## config.mk

```make
export PLATFORM = ihp-sg13g2
export DESIGN_NAME = uart_tx_arbiter
export DESIGN_NICKNAME = d
export VERILOG_FILES = /design/src/rtl/uart_tx_arbiter_pkg.sv /design/src/rtl/uart_tx_arbiter_rr_pick.sv /design/src/rtl/uart_tx_arbiter.sv
export SDC_FILE = /design/constraint.sdc
export NUM_CORES = 1
export LEC_CHECK = 0
export ABC_AREA = 0
export BUFFER_PORTS_ARGS = -buffer_cell sg13g2_buf_2
export CAP_MARGIN = 20
export CORE_ASPECT_RATIO = 0.8
export CORE_MARGIN = 20
export CORE_UTILIZATION = 54
export CTS_CLUSTER_DIAMETER = 100
export CTS_CLUSTER_SIZE = 8
export DETAILED_ROUTE_END_ITERATION = 12
export PLACE_DENSITY = 0.82
export REMOVE_ABC_BUFFERS = 1
export SYNTH_ARGS = -nofsm -noshare
export SYNTH_HDL_FRONTEND = slang
export SYNTH_SLANG_ARGS = --single-unit
export TNS_END_PERCENT = 20
```

## constraint.sdc

```tcl
create_clock -name clk -period 1.6 [get_ports clk]
set_input_delay 0 -clock clk [delete_from_list [all_inputs] [get_ports clk]]
set_output_delay 0 -clock clk [all_outputs]
set_load 0.005 [all_outputs]
```

## src/rtl/uart_tx_arbiter_pkg.sv

```systemverilog
// Shared definitions for the UART transmit arbiter: FSM encodings, width helper.
package uart_tx_arbiter_pkg;

   localparam logic [1:0] ST_IDLE      = 2'd0;
   localparam logic [1:0] ST_SEND      = 2'd1;
   localparam logic [1:0] ST_WAIT_DONE = 2'd2;

   localparam int DEFAULT_DATA_W = 8;

   // Bits needed to index n items; never less than one bit.
   function automatic int clog2(input int n);
      int w;
      w = 0;
      for (int i = 0; i < 32; i++)
         if ((1 << w) < n) w = w + 1;
      return (w < 1) ? 1 : w;
   endfunction

endpackage

```

## src/rtl/uart_tx_arbiter_rr_pick.sv

```systemverilog
// Combinational round-robin picker: first set request at or above ptr, wrapping.
module uart_tx_arbiter_rr_pick #(
   parameter int NUM_REQ = 4,
   parameter int IDW     = 2
) (
   input  logic [NUM_REQ-1:0] req,
   input  logic [IDW-1:0]     ptr,
   output logic               found,
   output logic [IDW-1:0]     idx
);

   localparam logic [IDW:0] N_V = NUM_REQ[IDW:0];

   logic [NUM_REQ-1:0] rot;
   logic [IDW-1:0]     hit;
   logic [IDW:0]       sum;

   // Rotate so ptr lands on bit 0, priority-encode, then rotate the index back.
   always_comb begin
      rot = '0;
      for (int i = 0; i < NUM_REQ; i++) begin
         int k;
         k = i + int'(ptr);
         if (k >= NUM_REQ) k = k - NUM_REQ;
         rot[i] = req[k];
      end
      found = |rot;
      hit   = '0;
      for (int i = NUM_REQ - 1; i >= 0; i--)
         if (rot[i]) hit = IDW'(i);
      sum = {1'b0, hit} + {1'b0, ptr};
      if (sum >= N_V) sum = sum - N_V;
      idx = sum[IDW-1:0];
   end

endmodule

```

## src/rtl/uart_tx_arbiter.sv

```systemverilog
// Round-robin, packet-locked arbiter feeding one byte-serial UART transmitter.
module uart_tx_arbiter
   import uart_tx_arbiter_pkg::*;
#(
   parameter int NUM_REQ        = 4,
   parameter int DATA_W         = DEFAULT_DATA_W,
   parameter int TIMEOUT_CYCLES = 65535,
   localparam int IDW           = clog2(NUM_REQ)
) (
   input  logic                        clk,
   input  logic                        rst,
   input  logic [NUM_REQ-1:0]          req_valid,
   input  logic [NUM_REQ*DATA_W-1:0]   req_data,
   input  logic [NUM_REQ-1:0]          req_last,
   output logic [NUM_REQ-1:0]          req_ready,
   output logic                        tx_start,
   output logic [DATA_W-1:0]           tx_data,
   input  logic                        tx_busy,
   input  logic                        tx_done,
   output logic [IDW-1:0]              grant_id,
   output logic                        grant_active,
   output logic                        timeout_err
);

   localparam int              CNT_W    = clog2(TIMEOUT_CYCLES + 1);
   localparam logic [CNT_W-1:0] CNT_LAST = CNT_W'(TIMEOUT_CYCLES - 1);
   localparam logic [IDW-1:0]   ID_LAST  = IDW'(NUM_REQ - 1);

   logic [1:0]        state;
   logic [IDW-1:0]    ptr;
   logic [CNT_W-1:0]  wait_cnt;
   logic              last_q;

   logic              pick_found;
   logic [IDW-1:0]    pick_idx;
   logic              own_valid, own_last, xfer, wait_hit;
   logic [DATA_W-1:0] own_data;
   logic [IDW-1:0]    ptr_next;

   uart_tx_arbiter_rr_pick #(.NUM_REQ(NUM_REQ), .IDW(IDW)) u_pick (
      .req   (req_valid),
      .ptr   (ptr),
      .found (pick_found),
      .idx   (pick_idx)
   );

   // Owner's request view and the handshake; only the owner ever sees ready.
   always_comb begin
      own_valid = req_valid[grant_id];
      own_last  = req_last[grant_id];
      own_data  = req_data[grant_id*DATA_W +: DATA_W];
      xfer      = (state == ST_SEND) && !tx_busy && own_valid;
      wait_hit  = (wait_cnt == CNT_LAST);
      ptr_next  = (grant_id == ID_LAST) ? '0 : grant_id + 1'b1;
      req_ready = '0;
      if (state == ST_SEND && !tx_busy) req_ready[grant_id] = 1'b1;
   end

   // Arbitration FSM, byte launch and watchdog; tx_done beats the watchdog.
   always_ff @(posedge clk or posedge rst) begin
      if (rst) begin
         state        <= ST_IDLE;
         ptr          <= '0;
         wait_cnt     <= '0;
         last_q       <= 1'b0;
         tx_start     <= 1'b0;
         tx_data      <= '0;
         grant_id     <= '0;
         grant_active <= 1'b0;
         timeout_err  <= 1'b0;
      end else begin
         tx_start    <= 1'b0;
         timeout_err <= 1'b0;
         case (state)
            ST_IDLE: begin
               if (pick_found) begin
                  grant_id     <= pick_idx;
                  grant_active <= 1'b1;
                  state        <= ST_SEND;
                  wait_cnt     <= '0;
               end
            end
            ST_SEND: begin
               if (xfer) begin
                  tx_data  <= own_data;
                  last_q   <= own_last;
                  tx_start <= 1'b1;
                  state    <= ST_WAIT_DONE;
                  wait_cnt <= '0;
               end else if (!own_valid) begin
                  if (wait_hit) begin
                     timeout_err  <= 1'b1;
                     grant_active <= 1'b0;
                     ptr          <= ptr_next;
                     state        <= ST_IDLE;
                     wait_cnt     <= '0;
                  end else begin
                     wait_cnt <= wait_cnt + 1'b1;
                  end
               end
            end
            ST_WAIT_DONE: begin
               if (tx_done) begin
                  wait_cnt <= '0;
                  if (last_q) begin
                     grant_active <= 1'b0;
                     ptr          <= ptr_next;
                     state        <= ST_IDLE;
                  end else begin
                     state <= ST_SEND;
                  end
               end else if (wait_hit) begin
                  timeout_err  <= 1'b1;
                  grant_active <= 1'b0;
                  ptr          <= ptr_next;
                  state        <= ST_IDLE;
                  wait_cnt     <= '0;
               end else begin
                  wait_cnt <= wait_cnt + 1'b1;
               end
            end
            default: state <= ST_IDLE;
         endcase
      end
   end

endmodule

```

; ---- Word level (Yosys, flattened, before mapping)
; Index checks and enable logic that the tools add are counted.
[word_totals]
ff_bits = 34
output_inout_bits = 17
input_bits = 44
word_cells = 117
[classes]
reduce_logical = 14
shift = 1
mux = 62
eq_ne = 9
addsub = 11
magnitude_cmp = 11
[op_table]
columns = operator, count
row1 = < comparator 32 x 4 -> 1 bit (second input constant), 4
row2 = two-way mux 32 bit, 4
row3 = greater-or-equal comparator 32 x 4 -> 1 bit (second input constant), 3
row4 = subtractor 32 x 4 -> 32 bit (second input constant), 3
row5 = two-way mux 16 bit, 5
row6 = case mux 16 bit (3 select lines), 1
row7 = two-way mux 2 bit, 16
row8 = indexed part select 32 x 6 -> 8 bit, 1
row9 = two-way mux 1 bit, 24
row10 = adder 16 x 1 -> 16 bit (second input constant), 1
row11 = equality test 16 bit (second input constant), 1
row12 = binary-select mux 1 bit (select 2 bit), 6
row13 = adder 2 x 2 -> 3 bit (first input constant), 2
row14 = != test 2 bit (second input constant), 3
row15 = != test 3 bit (second input constant), 2
row16 = case mux 2 bit (3 select lines), 1
row17 = AND reduction 2 bit, 3
row18 = AND reduction 5 bit, 1
row19 = equality test 2 bit (second input constant), 2
row20 = two-way mux 4 bit, 1
row21 = case mux 2 bit (2 select lines), 1
row22 = AND reduction 4 bit, 1
row23 = OR reduction 4 bit, 1
row24 = subtractor 2 x 3 -> 4 bit (second input constant), 1
row25 = 18 further kinds, 20

; ---- Depth between registers and ports, before layout
; Gate-level depths: netlist of run 1.
[logic_depth]
ltp_word = 13
depth_mapped = 7

; ---- By module
; A second synthesis of run 1 with hierarchy kept.
[hier_totals]
cells_unflattened = 206
hier_area_um2 = 3757.5
[by_module_without_submodules]
columns = mod, instances, cells_each, area_each_um2
row1 = uart_tx_arbiter, 1, 189, 3594.2
row2 = uart_tx_arbiter_rr_pick, 1, 17, 163.3

; ---- Worst setup path before layout of run 1
; No wires, ideal clock.
[synth_path]
path_type = register to register
startpoint = register grant_id[1]
endpoint = register wait_cnt[4]
arrival_time_ns = 1.092
period_less_slack_ns = 1.219
n_path_buf = 2
path_stages_with_launch = 8
path_slack_ns = 0.381
required_ns = 1.473
path_cell_list = dfrbpq_1 > buf_16 > mux4_1 > a21o_1 > a22oi_1 > buf_4 > a21oi_1 > o21ai_1
[synth_via]
elab_chain_len = 5
[synth_rtl]
columns = item, line_no
row1 = from (decl), uart_tx_arbiter.sv:20  ; output logic [IDW-1:0] grant_id,
row2 = from (signal assigned), uart_tx_arbiter.sv:77  ; grant_id <= pick_idx;
row3 = binary-select mux 1 bit (select 2 bit) *, uart_tx_arbiter.sv:49  ; own_valid = req_valid[grant_id];
row4 = two-way mux 1 bit (not written as such) *, uart_tx_arbiter.sv:49
row5 = logical AND 1 bit, uart_tx_arbiter.sv:52  ; xfer = (state == ST_SEND) && !tx_busy && own_valid;
row6 = != test 3 bit (no line) / two-way mux 16 bit (equally long branches), n/a
row7 = AND reduction 3 bit (no line) / case mux 16 bit (3 select lines) (equally long branches), n/a
row8 = to (signal assigned), uart_tx_arbiter.sv:98  ; wait_cnt <= wait_cnt + 1'b1;
row9 = to (signal assigned), uart_tx_arbiter.sv:119  ; wait_cnt <= wait_cnt + 1'b1;
row10 = to (decl), uart_tx_arbiter.sv:31  ; logic [CNT_W-1:0] wait_cnt;
; Every way passes the cells marked *; elsewhere a longest branch is shown, timed or not. The select of a mux whose other input is x is not followed.
; A chain may end at the register's enable or synchronous reset.

; ---- Final worst setup path of run 1
[layout_path]
startpoint = register wait_cnt[6]
endpoint = register wait_cnt[10]
[layout_via]
elab_chain_len = 5
[layout_rtl]
columns = item, line_no
row1 = adder 16 x 1 -> 16 bit / equality test 16 bit (equally long branches), "uart_tx_arbiter.sv:98, uart_tx_arbiter.sv:119, uart_tx_arbiter.sv:53"
row2 = two-way mux 16 bit *, "uart_tx_arbiter.sv:91, uart_tx_arbiter.sv:112"
row3 = two-way mux 16 bit, uart_tx_arbiter.sv:90  ; end else if (!own_valid) begin
row4 = two-way mux 16 bit, uart_tx_arbiter.sv:84  ; if (xfer) begin
row5 = case mux 16 bit (3 select lines) *, uart_tx_arbiter.sv:74  ; case (state)
; Marked as above.

==> results.md, run 1 <==
- Total grt overflow: 0
- Hold depth: 3
- Post-DP HPWL: 6.454 mm
- Util after Layout: 0.7038
- Clk slew on worst S/H paths: 0.04 ns
- Via count: 1826
- Peak supply drop: 8.347 mV
- Layout net count: 335
- CP max FO: 7
- Clk buf depth: 2
- Initial drt markers: 89
- Hold Crit Start: tx_done
- Critical R2R Launch: wait_cnt[6]$_DFFE_PP0P_
- Leak: 138.3 nW
- First-pass GRT wire length: 11.80 mm
- Hold Path End: grant_active$_DFFE_PP0P_
- CP startpoint kind: flop
- Tcrit/Tclk final: 0.9059
- Synthesized instance count: 215
- DR pass1 iterations: 4
- Routed Antenna Nets: 0
- Worst Reg2Reg Path Length in Cells: 6
- Period minus WS final: 1.449 ns
- # diodes: 0
- Register bit count reported by yosys: 34
- Post-route DRC: 0
- Pins over their fanout limit: 0
- Vias per cell: 6.190
- Core Rows: 18
- Clock Sinks: 34
- Core Area: 6303 um^2
- Worst path buffer plus inverter count: 1
- Largest delay contributor family on the critical path: simple AND/OR/NAND/NOR gates
- YS warnings: 1
- Hold Path Class: primary input to flop
- Ratio of cells with drive above 1 in the final layout: 0.2542
- Slew Limit Fails: 0
- Die Y-Extent: 114.4 um
- Critical Path AT: 1.55 ns
- Crit-path max cell delay: 0.28 ns
- Starting Density: 0.5933
- Hold Slack: 0.05104 ns
- Total CTS buffers: 9
- Total Routed Length: 7.833 mm
- Max stage delay cell, worst path: nand4_1
- Post-cts resize count: 0
- Synth area leaders: dfrbpq_1, mux4_1, mux2_1
- Post-CTS setup buffer count: 0
- Reg2reg setup slack: 0.15 ns
- Clock latency on the worst-skew pair: 0.22 ns
- Slew HR: 0.8738
- F_max: 0.6899 GHz
- Yosys cell types: 31
- Largest net degree at the start of global routing: 9
- H-tree lvl count: 3
- Status: complete, no violations
- # Taps: 0
- Critical Path End Type: flop
- Cts hold-fix bufs: 0
- Setup violations, final: 0
- Pwr Density: 711.9 nW/um^2
- Cell area after synthesis: 3739 um^2
- Initial antenna violation count: 0
- Buffers added on ports: 60
- Vias in the first global route: 1813
- Overall Global Routing Usage: 0.07110
- Clock Root Buffer: buf_4
- Io pins: 61
- Biggest area consumer among synthesized cells: dfrbpq_1
- Endpoints failing hold: 0
- CP Class: flop to flop
- Drt wl/cell: 26.55 um
- CTS tree: built
- Post-synthesis sequential area ratio: 0.4454
- Syn avg cell area: 17.39 um^2
- Data required, critical path: 1.70 ns
- Worst slew pin tran: 0.3164 ns
- Clk_skew: 0.006892 ns
- Top cell type's share of synthesized area: 0.4454
- Unrepaired setup endpoints after global routing: false
- R2R Path End: wait_cnt[10]$_DFFE_PP0P_
- Horiz. Die Dim: 133.0 um
- Critical-path cell list: nand4_1, nor4_2, a22oi_1, buf_2, a21oi_1, o21ai_1
- Final GP Congestion: 0.5100
- Die area: 15220 um^2
- P&R area growth vs syn: 18.63%
- Maxcap violations: 0
## cell families (layout without fill, tap and decap cells)
group,after synthesis,in the layout,share of synthesized area
and+or+nand+nor,82,82,0.2043
muxes,23,23,0.1650
xor gates and xnor gates,1,1,0.003882
AOI/OAI and AO/OA,46,46,0.1213
buffers and inverters,29,109,0.06017
DFF,34,34,0.4454
## stage by stage
stage	instances	TNS [ns]	worst slack [ns]	cell area (um^2)	power [mW]
CTS	295	0	0.1692	4436	3.173
global route	295	0	0.02845	4436	3.315
global placement	280	0	0.2950	4273	2.718
detailed placement	280	0	0.1741	4273	2.747
finish	295	0	0.1505	4436	3.158
floorplan	206	-0.001639	-0.001639	3623	2.365
## flip-flops by register name (all words and copies together) (netlist names)
register / cells
tx_start: 1
last_q: 1
tx_data: 8
timeout_err: 1
state: 2
grant_active: 1
ptr: 2
grant_id: 2
wait_cnt: 16
## worst register-to-register path, stage delays in order, from the launching register on
cell and delay [ns]:
dfrbpq_1 0.22, nand4_1 0.28, nor4_2 0.25, a22oi_1 0.24, buf_2 0.17, a21oi_1 0.10, o21ai_1 0.08
## routing by layer
metal / vias up / wire length (um) / global-route usage / share of wire
Metal4: 0 / 151 / 0 / 0.019
Metal3: 41 / 3209 / 0.1027 / 0.41
Metal1: 968 / - / - / -
Metal2: 817 / 4472 / 0.1957 / 0.57
Metal5: - / 0 / 0 / 0
## cell type report
| class | count | area, um^2 |
|---|---|---|
| Fill cell | 316 | 1867 |
| Clock inverter | 6 | 32.66 |
| Inverter | 20 | 108.9 |
| Clock buffer | 9 | 130.6 |
| Timing Repair Buffer | 74 | 649.6 |
| Multi-Input combinational cell | 152 | 1849 |
| Sequential cell | 34 | 1666 |
## where the power goes
group / total (mW) / switching (mW) / internal, mW
combinational: 1.15 / 0.548 / 0.604
sequential: 1.58 / 0.114 / 1.47
clock: 0.425 / 0.208 / 0.217
total: 3.16 / 0.871 / 2.29
## Yosys cell counts, drive strengths merged
cell / count
mux2: 13
nor3: 4
a21o: 3
and4: 2
o21ai: 16
nand2b: 8
or2: 3
inv: 20
a221oi: 2
nand2: 17
nand3b: 4
nor2b: 6
buf: 9
xor2: 1
nor4: 4
mux4: 10
dfrbpq: 34
nand4: 9
nand3: 6
nor2: 11
a21oi: 20
and2: 7
a22oi: 5
and3: 1
## placed cells by master (no fill, tap or decap)
cell and n:
buf_4 9, nor4_1 3, o21ai_1 16, nor3_1 4
nor2b_2 1, a21oi_1 19, and2_1 7, or2_1 3
nand4_1 9, dfrbpq_1 34, nand2_1 17, nor2_1 10
mux2_1 13, a21oi_2 1, nor4_2 1, nand2b_1 8
nor2_2 1, nor2b_1 5, xor2_1 1, buf_1 12
and4_1 2, a21o_1 3, nand3_1 6, a22oi_1 5
inv_1 26, nand3b_1 4, a221oi_1 2, buf_2 62
and3_1 1, mux4_1 10
## worst max path at each step
stage                                 start  cells past startpoint                  endpoint
global route        wait_cnt[6]$_DFFE_PP0P_                      6  wait_cnt[10]$_DFFE_PP0P_
CTS                 wait_cnt[6]$_DFFE_PP0P_                      6  wait_cnt[10]$_DFFE_PP0P_
detailed placement  wait_cnt[6]$_DFFE_PP0P_                      6  wait_cnt[10]$_DFFE_PP0P_
floorplan           grant_id[1]$_DFFE_PP0P_                      5   wait_cnt[8]$_DFFE_PP0P_
global placement    wait_cnt[6]$_DFFE_PP0P_                      6  wait_cnt[14]$_DFFE_PP0P_
finish              wait_cnt[6]$_DFFE_PP0P_                      6  wait_cnt[10]$_DFFE_PP0P_
No activity file was read; power rests on OpenSTA's default activity.
==> inputs of run 2 (changes only) <==
==> constraint.sdc (replaced) <==
create_clock -name clk -period 1.6 [get_ports clk]
set_input_delay 0.16 -clock clk [delete_from_list [all_inputs] [get_ports clk]]
set_output_delay 0.16 -clock clk [all_outputs]
set_load 0.005 [all_outputs]
==> results.md, run 2 (synthesis gave the netlist of run 1 again) <==
- Layout net count: 335 (unchanged)
- DP Cell Count: 280 (unchanged)
- Core Rows: 18 (unchanged)
- Biggest regs: wait_cnt x16, tx_data x8
- Clk_skew: 0.003751 ns (-0.003141 ns)
- Util after Layout: 0.7032 (about the same)
- Clk slew on worst S/H paths: 0.04 ns (about the same)
- Maxcap violations: 0 (unchanged)
- Pre-CTS setup slack: 0.1799 ns (+0.005875 ns)
- CTS tree: built
- Clock Root Buffer: buf_4
- Tcrit/Tclk final: 0.9052 (about the same)
- First-pass GRT wire length: 11.99 mm (+1.6%)
- Post-cts resize count: 0 (unchanged)
- Most common cell after layout, fill and taps aside: buf_2
- Final GP Congestion: 0.5080 (-0.39%)
- Buffers added on ports: 60 (unchanged)
- Total Routed Length: 7.648 mm (-2.4%)
- Post-layout instance count excluding filler cells: 295 (unchanged)
- Core Area: 6303 um^2 (unchanged)
- Worst setup path start: wait_cnt[6]$_DFFE_PP0P_
- Die area: 15220 um^2 (unchanged)
- Io pins: 61 (unchanged)
- H-tree lvl count: 3 (unchanged)
- Pins over their fanout limit: 0 (unchanged)
- Final WS setup: 0.1517 ns (+0.001204 ns)
- Unrepaired setup endpoints after global routing: false
- Post-CTS setup buffer count: 0 (unchanged)
- P&R area growth vs syn: 18.53% (about the same)
- Reg2reg setup slack: 0.15 ns (about the same)
- Clk buf depth: 2 (unchanged)
- Post-DP HPWL: 6.223 mm (-3.6%)
- Setup violations, final: 0 (unchanged)
- Clock Sinks: 34 (unchanged)
- Clock latency on the worst-skew pair: 0.22 ns (about the same)
- # diodes: 0 (unchanged)
- Critical Path End Type: flop
- Ratio of cells with drive above 1 in the final layout: 0.2475 (-0.006780)
- Data required, critical path: 1.70 ns (about the same)
- Most frequent cells in the layout: buf_2, dfrbpq_1, inv_1
- Vias in the first global route: 1880 (+3.7%)
- CP startpoint kind: flop
- Max FFs per register: 16 (unchanged)
- Largest net degree at the start of global routing: 9 (unchanged)
- Peak supply drop: 6.457 mV (-23%)
- Period minus WS final: 1.448 ns (-0.001204 ns)
- Power Total: 3.151 mW (-0.22%)
- Worst slew pin tran: 0.3216 ns (+0.005235 ns)
- Overall Global Routing Usage: 0.07028 (-0.0008157)
- Critical R2R Launch: wait_cnt[6]$_DFFE_PP0P_
- Drt wl/cell: 25.93 um (-2.4%)
- Starting Density: 0.5933 (unchanged)
- CP max FO: 7 (unchanged)
- Die Y-Extent: 114.4 um (unchanged)
- Via count: 1817 (-0.49%)
- F_max: 0.6905 GHz (about the same)
- Hold Path Class: primary input to flop
- Hold Crit Start: tx_done
- Total CTS buffers: 9 (unchanged)
- Status: complete, no violations
- Total grt overflow: 0 (unchanged)
- Pwr Density: 711.0 nW/um^2 (-0.14%)
- Leak: 141.3 nW (+2.2%)
- CP Class: flop to flop
- Most flops, register: wait_cnt
- Hold Slack: 0.1971 ns (+0.1461 ns)
- Vias per cell: 6.159 (-0.49%)
- # Taps: 0 (unchanged)
- Horiz. Die Dim: 133.0 um (unchanged)
- Routed Antenna Nets: 0 (unchanged)
- Post-route DRC: 0 (unchanged)
- Initial antenna violation count: 0 (unchanged)
- Initial drt markers: 100 (+12%)
- DR pass1 iterations: 4 (unchanged)
- Critical Path AT: 1.55 ns (about the same)
- Endpoints failing hold: 0 (unchanged)
- Cts hold-fix bufs: 0 (unchanged)
- Slew HR: 0.8717 (-0.002088)
- Slew Limit Fails: 0 (unchanged)
## run 2: changes by cell type in the layout (fill, tap and decap cells not counted)
cell / change
buf_2: -2
buf_1: +2
## run 2: power by group
part / internal [mW] / switching [mW] / total [mW]
Sequential: 1.47 / 0.115 / 1.58
Combinational: 0.601 / 0.544 / 1.14
Clock: 0.217 / 0.209 / 0.426
## run 2: final cells by class
cell class | instances | area, um^2
clock buffer | 9 | 130.6
clock inverter | 6 | 32.66
fill | 302 | 1871
inverter | 20 | 108.9
multi-input combinational | 152 | 1849
sequential | 34 | 1666
timing repair buffer | 74 | 645.9
## run 2: final timing paths
path                                            end  cells after the start
max                        wait_cnt[13]$_DFFE_PP0P_                      6
min                        grant_active$_DFFE_PP0P_                      3
max reg2reg                wait_cnt[13]$_DFFE_PP0P_                      6
min reg2reg                 wait_cnt[7]$_DFFE_PP0P_                      2
max in group asynchronous      state[0]$_DFFE_PP0P_                      4
min in group asynchronous  wait_cnt[12]$_DFFE_PP0P_                      2
## run 2: critical path, stage by stage (launching register included)
cell      delay (ns)
dfrbpq_1        0.21
nand4_1         0.28
nor4_2          0.24
a22oi_1         0.24
buf_1           0.19
a21oi_1         0.10
o21ai_1         0.07
## run 2: metrics by stage
stage	instance area [um^2]	setup TNS, ns
CTS	4433	0
global placement	4269	0
finish	4433	0
floorplan	3623	-0.001639
detailed placement	4269	0
global route	4433	0
## run 2: routing by layer
metal,global-route usage,routed length (um),up-vias
Metal1,-,-,964
Metal2,0.1873,4316,816
Metal3,0.1060,3146,37
Metal4,0,185,0
Metal5,0,0,-
